File: src/rtl/layer7_pixel_buffer.sv
// Layer-7 pixel buffer: stores one WIDTH x WIDTH image of feature vectors and serves row/column reads.
// Define LAYER7_PIXEL_PINGPONG_EN for two banks so the next image can be written while one is consumed.
module layer7_pixel_buffer #(
    parameter int WIDTH  = 5,
    parameter int DATA_W = 128
) (
    input  logic              clk,
    input  logic              rst,
    input  logic              wr_valid,
    input  logic [DATA_W-1:0] wr_data,
    output logic              wr_ready,
    output logic              pixel_store_done,
    input  logic              read_pixel_signal,
    input  logic [15:0]       read_row_addr,
    input  logic [15:0]       read_col_addr,
    output logic [DATA_W-1:0] input_data,
    output logic              rd_addr_err,
    input  logic              layer7_calculation_done
);
    localparam int DEPTH = WIDTH * WIDTH;
    localparam int AW    = (DEPTH > 1) ? $clog2(DEPTH) : 1;
`ifdef LAYER7_PIXEL_PINGPONG_EN
    localparam int NB = 2;
`else
    localparam int NB = 1;
`endif

    typedef enum logic {BANK_FREE = 1'b0, BANK_FULL = 1'b1} bank_state_t;

    bank_state_t       r_bank_state      [NB];
    bank_state_t       w_bank_state_next [NB];
    logic [AW-1:0]     r_wr_idx;
    logic [AW-1:0]     w_wr_idx_next;
    logic              r_wr_bank;
    logic              w_wr_bank_next;
    logic              r_rd_bank;
    logic              w_rd_bank_next;
    logic              r_rd_valid;
    logic              w_rd_valid_next;
    logic              r_store_done;
    logic              w_store_done_next;
    logic              w_wr_full;
    logic              w_rd_full;
    logic              w_accept;
    logic              w_release;
    logic              w_in_range;
    logic              w_rd_hit;
    logic [AW-1:0]     w_rd_addr;
    logic              r_sel_zero;
    logic              r_addr_err;
    logic [DATA_W-1:0] w_bank_q [NB];

    always_comb begin
        w_wr_full = 1'b0;
        w_rd_full = 1'b0;
        for (int b = 0; b < NB; b++) begin
            if (r_wr_bank == 1'(b) && r_bank_state[b] == BANK_FULL) w_wr_full = 1'b1;
            if (r_rd_bank == 1'(b) && r_bank_state[b] == BANK_FULL) w_rd_full = 1'b1;
        end
    end

    assign wr_ready  = ~w_wr_full;
    assign w_accept  = wr_valid & ~w_wr_full;
    assign w_release = layer7_calculation_done & r_rd_valid;

    // Range is judged on the raw 16-bit coordinates; the wrapped product only matters when in range.
    assign w_in_range = (read_row_addr < 16'(WIDTH)) && (read_col_addr < 16'(WIDTH));
    assign w_rd_hit   = read_pixel_signal & w_in_range & r_rd_valid;
    assign w_rd_addr  = AW'(read_row_addr * 16'(WIDTH) + read_col_addr);

    always_comb begin
        for (int b = 0; b < NB; b++) w_bank_state_next[b] = r_bank_state[b];
        w_wr_idx_next     = r_wr_idx;
        w_wr_bank_next    = r_wr_bank;
        w_rd_bank_next    = r_rd_bank;
        w_rd_valid_next   = r_rd_valid;
        w_store_done_next = 1'b0;

        if (w_accept) begin
            if (r_wr_idx == AW'(DEPTH - 1)) begin
                w_wr_idx_next = '0;
                for (int b = 0; b < NB; b++) begin
                    if (r_wr_bank == 1'(b)) w_bank_state_next[b] = BANK_FULL;
                end
`ifdef LAYER7_PIXEL_PINGPONG_EN
                w_wr_bank_next = ~r_wr_bank;
`endif
            end else begin
                w_wr_idx_next = r_wr_idx + 1'b1;
            end
        end

        // A release takes priority; any bank that is now full is announced on the following edge.
        if (w_release) begin
            for (int b = 0; b < NB; b++) begin
                if (r_rd_bank == 1'(b)) w_bank_state_next[b] = BANK_FREE;
            end
            w_rd_valid_next = 1'b0;
`ifdef LAYER7_PIXEL_PINGPONG_EN
            w_rd_bank_next = ~r_rd_bank;
`endif
        end else if (!r_rd_valid && w_rd_full) begin
            w_rd_valid_next   = 1'b1;
            w_store_done_next = 1'b1;
        end
    end

    always_ff @(posedge clk or posedge rst) begin
        if (rst) begin
            for (int b = 0; b < NB; b++) r_bank_state[b] <= BANK_FREE;
            r_wr_idx     <= '0;
            r_wr_bank    <= 1'b0;
            r_rd_bank    <= 1'b0;
            r_rd_valid   <= 1'b0;
            r_store_done <= 1'b0;
        end else begin
            for (int b = 0; b < NB; b++) r_bank_state[b] <= w_bank_state_next[b];
            r_wr_idx     <= w_wr_idx_next;
            r_wr_bank    <= w_wr_bank_next;
            r_rd_bank    <= w_rd_bank_next;
            r_rd_valid   <= w_rd_valid_next;
            r_store_done <= w_store_done_next;
        end
    end

    assign pixel_store_done = r_store_done;

    genvar gi;
    generate
        for (gi = 0; gi < NB; gi++) begin : g_bank
            logic [DATA_W-1:0] r_mem [DEPTH];
            logic [DATA_W-1:0] r_q;

            always_ff @(posedge clk) begin
                if (w_accept && r_wr_bank == 1'(gi)) r_mem[r_wr_idx] <= wr_data;
                if (w_rd_hit && r_rd_bank == 1'(gi)) r_q <= r_mem[w_rd_addr];
            end

            assign w_bank_q[gi] = r_q;
        end
    endgenerate

    // The zero flag masks the RAM output for misses, so the RAM read port needs no reset.
    always_ff @(posedge clk or posedge rst) begin
        if (rst) begin
            r_sel_zero <= 1'b1;
            r_addr_err <= 1'b0;
        end else begin
            r_addr_err <= read_pixel_signal & ~w_in_range;
            if (read_pixel_signal) r_sel_zero <= ~w_rd_hit;
        end
    end

    assign rd_addr_err = r_addr_err;

`ifdef LAYER7_PIXEL_PINGPONG_EN
    logic r_sel_bank;

    always_ff @(posedge clk or posedge rst) begin
        if (rst) begin
            r_sel_bank <= 1'b0;
        end else if (read_pixel_signal) begin
            r_sel_bank <= r_rd_bank;
        end
    end

    assign input_data = r_sel_zero ? '0 : w_bank_q[r_sel_bank];
`else
    assign input_data = r_sel_zero ? '0 : w_bank_q[0];
`endif

endmodule

File: config.mk
export PLATFORM = ihp-sg13g2
export DESIGN_NAME = layer7_pixel_buffer
export DESIGN_NICKNAME = d
export VERILOG_FILES = /design/src/rtl/layer7_pixel_buffer.sv
export SDC_FILE = /design/constraint.sdc
export NUM_CORES = 2
export LEC_CHECK = 0
export BUFFER_PORTS_ARGS = -buffer_cell sg13g2_buf_1
export CAP_MARGIN = 10
export CORE_MARGIN = 20
export CORE_UTILIZATION = 60
export CTS_CLUSTER_DIAMETER = 120
export CTS_CLUSTER_SIZE = 7
export DETAILED_ROUTE_END_ITERATION = 12
export PLACE_DENSITY = 0.81
export SLEW_MARGIN = 25
export SYNTH_ARGS = -nofsm -noshare
export SYNTH_HDL_FRONTEND = slang
export SYNTH_SLANG_ARGS = --single-unit
File: constraint.sdc
create_clock -name clk -period 5.3 [get_ports clk]
set_clock_uncertainty 0.2 [all_clocks]
set_input_delay 0.53 -clock clk [delete_from_list [all_inputs] [get_ports clk]]
set_output_delay 0.53 -clock clk [all_outputs]
set_load 0.01 [all_outputs]
## After elaboration in Yosys (flattened, before gate mapping)

Memory sizes are Yosys's and may differ from the RTL's. A register that Yosys moved wholly into a read port is not among the register bits.
Cells that the tools add are included.

- Add/subtract/negate cells: 2
- Multiply operators: 1
- Divide/modulo/power cells: 0
- Magnitude comparators: 2
- Equal/unequal tests: 1
- Shift operators: 0
- Multiplexer cells: 12
- Bitwise logic cells: 8
- Reduce and logical (&&, ||, !) cells: 7

Operators with widths:

| operator | number |
|---|---|
| $mux 128 | 1 |
| $lt 16x3->1 const B | 2 |
| $mul 16x3->5 const B | 1 |
| $mux 1 | 10 |
| $reduce_bool 2->1 | 3 |
| $add 5x1->5 const B | 1 |
| $add 5x5->5 | 1 |
| $and 1x1->1 | 5 |
| $eq 5x5->1 const B | 1 |
| $mux 5 | 1 |
| $not 1->1 | 3 |
| $logic_and 1x1->1 | 2 |
| $reduce_and 2->1 | 1 |
| $logic_not 1->1 | 1 |

- Bits in registers: 10
- Bits in latches: 0
- Bits in writable memories: 3200
- ROM bits: 0
- Bits of input ports: 165
- Word-level logic and storage cells: 40
- Memories: 1

Memory list:

| memory | words | bits a word | read ports | clocked after Yosys merged registers in | wr ports | RTL line | source |
|---|---|---|---|---|---|---|---|
| g_bank[0].r_mem | 25 | 128 | 1 | 1 | 1 | 131 | `logic [DATA_W-1:0] r_mem [DEPTH];` |

## Depth between registers and ports, before layout

- Depth after elaboration: 5
- Depth in mapped cells: 13
- Depth with buffers taken out: 7

## Worst setup path after synthesis

No wires, ideal clock.

- Path kind: in2reg
- Start: in read_col_addr[0]
- End: reg g_bank[0].r_q[100] (read register of g_bank[0].r_mem)
- Data arrival time: 1868 ps
- Path slack: 3107 ps
- Stages on the path: 10
- Cell sequence: buf_8 -> xor2_1 -> buf_4 -> buf_16 -> buf_16 -> buf_1 -> mux4_1 -> mux4_1 -> nand2_2 -> a22oi_1

- Word-level cells in the longest chain between the ends: 4
- Elaborated cells on any way between the ends: 5
- Classes of those cells: add/sub: 1; order compare: 1; bitwise: 2; reduce/logical: 1

RTL lines:

| what | RTL line | source |
|---|---|---|
| start: declaration | 15 | `input logic [15:0] read_col_addr,` |
| $lt 16x3->1 | 67 | `assign w_in_range = (read_row_addr < 16'(WIDTH)) && (read_col_addr < 16'(WIDTH));` |
| $logic_and 1x1->1 | 67 |  |
| $and 1x1->1 (2 in series) | 68 | `assign w_rd_hit = read_pixel_signal & w_in_range & r_rd_valid;` |
| end: declaration | 132 | `logic [DATA_W-1:0] r_q;` |

Parallel ways exist; a longest one is shown, timed or not.
A chain may end at the register's enable or synchronous reset.

## Final worst setup path

- Start: in read_row_addr[1]
- End: reg g_bank[0].r_q[118] (read register of g_bank[0].r_mem)

- Word-level cells in the longest chain between the ends: 4
- Elaborated cells on any way between the ends: 6
- Classes of those cells: add/sub: 1; mul: 1; order compare: 1; bitwise: 2; reduce/logical: 1

RTL lines:

| what | RTL line | source |
|---|---|---|
| start: declaration | 14 | `input logic [15:0] read_row_addr,` |
| branches (longest 4 deep; another with $mul 16x3->5) | - |  |

Parallel ways; which one is timed is not known.

==> metrics.md <==
| Metric | Value |
|---|---|
| Number of DRC markers in iteration 0 | 4278 |
| Fill cells | 16.6k |
| Die width | ~720 µm |
| Average cell area after synthesis | 29.1 µm² |
| Synth warn | 1 |
| Area of the multi-input gates | 0.103 mm² |
| Power density over cell area | 283 mW/mm² |
| Clk root buf | buf_16 |
| Drt pass-1 iters | 5 |
| Place WS | between 1 and 1.5 ns |
| Count of state elements after synthesis | 3338 |
| Ratio of cells with drive above 1 in the final layout | about 6.7% |
| Reg-to-reg slack, setup | 1.79 ns |
| Max-capacitance violation count | 0 |
| Outcome | finished with violations |
| Setup slack after layout | 1.61 ns |
| Well-tap cell count | 0 |
| Initial core utilization | 60.4% |
| Switching Share | between 10% and 20% |
| Worst Path Arrival | 3.83 ns |
| Diode insertion count for antenna repair | 0 |
| Sequential share of power | 55.3% |
| Buffers from clock root to sink, at most | 4 |
| Proportion of power drawn by combinational gates | 17.1% |
| Worst hold path type | flip-flop to flip-flop |
| FF-to-FF path depth | 7 |
| Switching pwr | 18.1 mW |
| Cell chain of the critical path | buf_1 -> buf_1 -> xnor2_1 -> xor2_1 -> xnor2_1 -> xnor2_1 -> buf_4 -> buf_1 -> mux2_1 -> a21oi_1 -> a22oi_1 |
| Maximum VDD drop | around 12 mV |
| Worst reg2reg path endpoint | g_bank[0].r_mem[21][76]$_DFFE_PP_ |
| Maximum level of the CTS H-tree | 7 |
| Area Overhead vs Synth | 21.3% |
| CTS Buf Count | 622 |
| Skew-Pair Late Insertion Delay | 0.49 ns |
| Pin count of the biggest net entering global routing | 17 |
| GRT Resource Usage Total | 13.6% |
| Violated checks | fanout limit |
| Number of global-route vias before repair | between 90k and 100k |
| Total Negative Setup Slacks | 0 ns |
| Worst slew margin relative to its limit | 43.5% |
| Routed Antenna Nets | 0 |
| GR Overflow Total | 0 |
| Startpoint of the most critical register-to-register path | r_bank_state$_DFFE_PP0P_ |
| Count of input and output buffers | slightly below 300 |
| Num rows | 179 |
| Worst Hold Path Cells | 2 |
| Final period util | between 60 and 70% |
| Area of the core | 0.460 mm² |
| Most frequent standard cell in the layout excluding fill and tap cells | mux2_1 |
| DIE HEIGHT | 720 µm |
| Total number of vias | around 90k |
| Clk slew on worst S/H paths | 0.02 ns |
| Startpoint of the lowest-slack hold path | g_bank[0].r_q[68]$_DFFE_PP_ |
| Largest incremental delay on the critical path | 1.09 ns |
| Clock tree from TritonCTS | built |
| Cell internal pwr | 77.1 mW |
| First-pass GRT wire length | 832000 µm |
| Portion of the post-synthesis area used by sequential elements | 58.9% |
| Slowest stage cell on the critical path | xnor2_1 |
| Initial antenna violation count | 10 |
| Number of failing setup endpoints in the final timing report | 0 |
| Sort of element at the start of the critical path | input pin |
| Count of pins over their slew limit | 0 |
| Count of pins on the block boundary | 296 |
| Number of max-fanout violations in the final report | 1 |
| Final net count | around 14k |
| Sort of element at the end of the critical path | flip-flop |
| Num Clock Sinks | 3338 |
| Post-CTS Repair Setup Buffers | 0 |
| Via density per instance | 6.26 |
| Hold Path End | g_bank[0].r_q[68]$_DFFE_PP_ |
| Gate count after technology mapping | 9553 |
| Routed length per placed instance | between 30 and 40 µm |
| Placer Congestion | 0.506 |
| Die area | around 0.52 mm² |
| DRC violations left | 0 |
| Number of distinct library cells after synthesis | 32 |
| Total of hold buffers inserted after clock tree synthesis | 115 |
| Critical path class | input pin to flip-flop |
| Area of all sequential standard cells | 0.164 mm² |
| Leakage | 10600 nW |
| Predominant post-synthesis flop cell | dfrbpq_1 |
| Most frequent cells in the layout | mux2_1, dfrbpq_1, tiehi, buf_1, mux4_1 |
| CTS resizes | 0 |
| Maximum frequency from static timing analysis | ~0.27 GHz |
| Unrepaired setup endpoints after global routing | false |
| Worst Path Required | 5.44 ns |
| Netlist Area Pre-Place | between 0.2 and 0.3 mm² |
| Slew at the pin closest to its max-slew limit | 1.42 ns |
| Detail Placement HPWL | 416000 µm |
| Total wire length | 569000 µm |
| Final Hold Fails | 0 |
| Crit path time final | 3.69 ns |
| Highest fanout seen on the critical path | 8 |
| Clock network fraction of design power | 27.6% |
==> cell type report <==
type	count	area share, %
clock buffer	657	8.85
clock inverter	1	0.00162
inverter	137	0.221
multi-input combinational	4978	30.5
sequential	3338	48.6
tie	3328	7.17
timing repair buffer	1906	4.67
==> stage by stage <==
step	instances	cell area, µm²	power [mW]	utilization [%]	hold slack, ns
after floorplan	12900	302000	64.3	-	0.0774
after global placement	13600	305000	67.7	66.3	0.0940
after detailed placement	13600	305000	68.6	66.3	0.0978
after CTS	14300	337000	95.0	73.2	0.000261
after global routing	14300	337000	97.8	73.2	0.00769
final	14300	337000	95.2	73.2	0.104
==> cell families after synthesis <==
| logic type | count (synthesis) | synth area share, % |
|---|---|---|
| flops | 3338 | 58.9 |
| xor+xnor | 20 | 0.105 |
| mux | 4353 | 34.9 |
| other cells | 1 | 0.00261 |
| simple gates | 331 | 1.03 |
| buf+inv | 1236 | 4.10 |
| compound gates | 274 | 0.980 |
==> flip-flops by register name (all words and copies together), names as in the netlist <==
name / flops
g_bank.r_mem: 3200
pixel_store_done: 1
rd_addr_err: 1
g_bank.r_q: 128
r_bank_state: 1
r_wr_idx: 5
r_rd_valid: 1
r_sel_zero: 1
==> power groups by stage <==
stage / clock, mW / combinational (mW) / sequential, mW
finish: 26.3 / 16.3 / 52.6
global route: 27.1 / 17.4 / 53.3
CTS: 26.2 / 16.2 / 52.6
detailed placement: 0 / 15.9 / 52.8
global placement: 0 / 15.5 / 52.2
floorplan: 0 / 13.1 / 51.1
==> critical path, delay by kind of cell <==
kind,cells,cell delay [ns]
buf+inv,4,1.13
mux,1,0.26
compound gates,2,0.18
xor+xnor,4,1.68
==> cells in the mapped netlist (2+ instances only) <==
master	instances	share of area (%)
and2_1	4	0.013
nor2_1	149	0.39
buf_16	16	0.26
a22oi_1	128	0.50
o21ai_1	10	0.033
nor3_1	3	0.0098
or4_1	2	0.010
buf_1	515	1.3
or2_1	2	0.0065
buf_8	34	0.29
mux4_1	896	12
buf_2	435	1.4
nor2b_1	6	0.020
xnor2_1	12	0.063
nand2_1	50	0.13
xor2_1	8	0.042
nand2b_1	4	0.013
mux2_1	3457	23
buf_4	99	0.52
nand2_2	90	0.35
inv_1	137	0.27
a21oi_1	134	0.44
nand3_1	4	0.013
nand4_1	3	0.012
nor4_1	10	0.039
dfrbpq_1	3338	59
nand3b_1	2	0.0091
==> metal layers <==
metal / GRT usage [%] / vias to the layer above / wire length, µm
Metal5: 0 / - / 248
Metal4: 0.257 / 34 / 10700
Metal3: 22.6 / 1298 / 258000
Metal2: 32.4 / 43500 / 299000
Metal1: - / 45100 / -
==> worst max-delay path by stage <==
stage / start / end / slack [ns] / cells past startpoint
detailed placement: read_row_addr[1] / g_bank[0].r_q[101]$_DFFE_PP_ / 1.17 / 11
CTS: r_sel_zero$_DFFE_PP1P_ / input_data[75] / 1.64 / 7
finish: read_row_addr[1] / g_bank[0].r_q[118]$_DFFE_PP_ / 1.61 / 11
global placement: read_row_addr[1] / g_bank[0].r_q[96]$_DFFE_PP_ / 1.19 / 11
floorplan: read_col_addr[0] / g_bank[0].r_q[100]$_DFFE_PP_ / 3.11 / 10
global route: r_sel_zero$_DFFE_PP1P_ / input_data[75] / 1.53 / 7
Power figures use the tool's default switching activity.
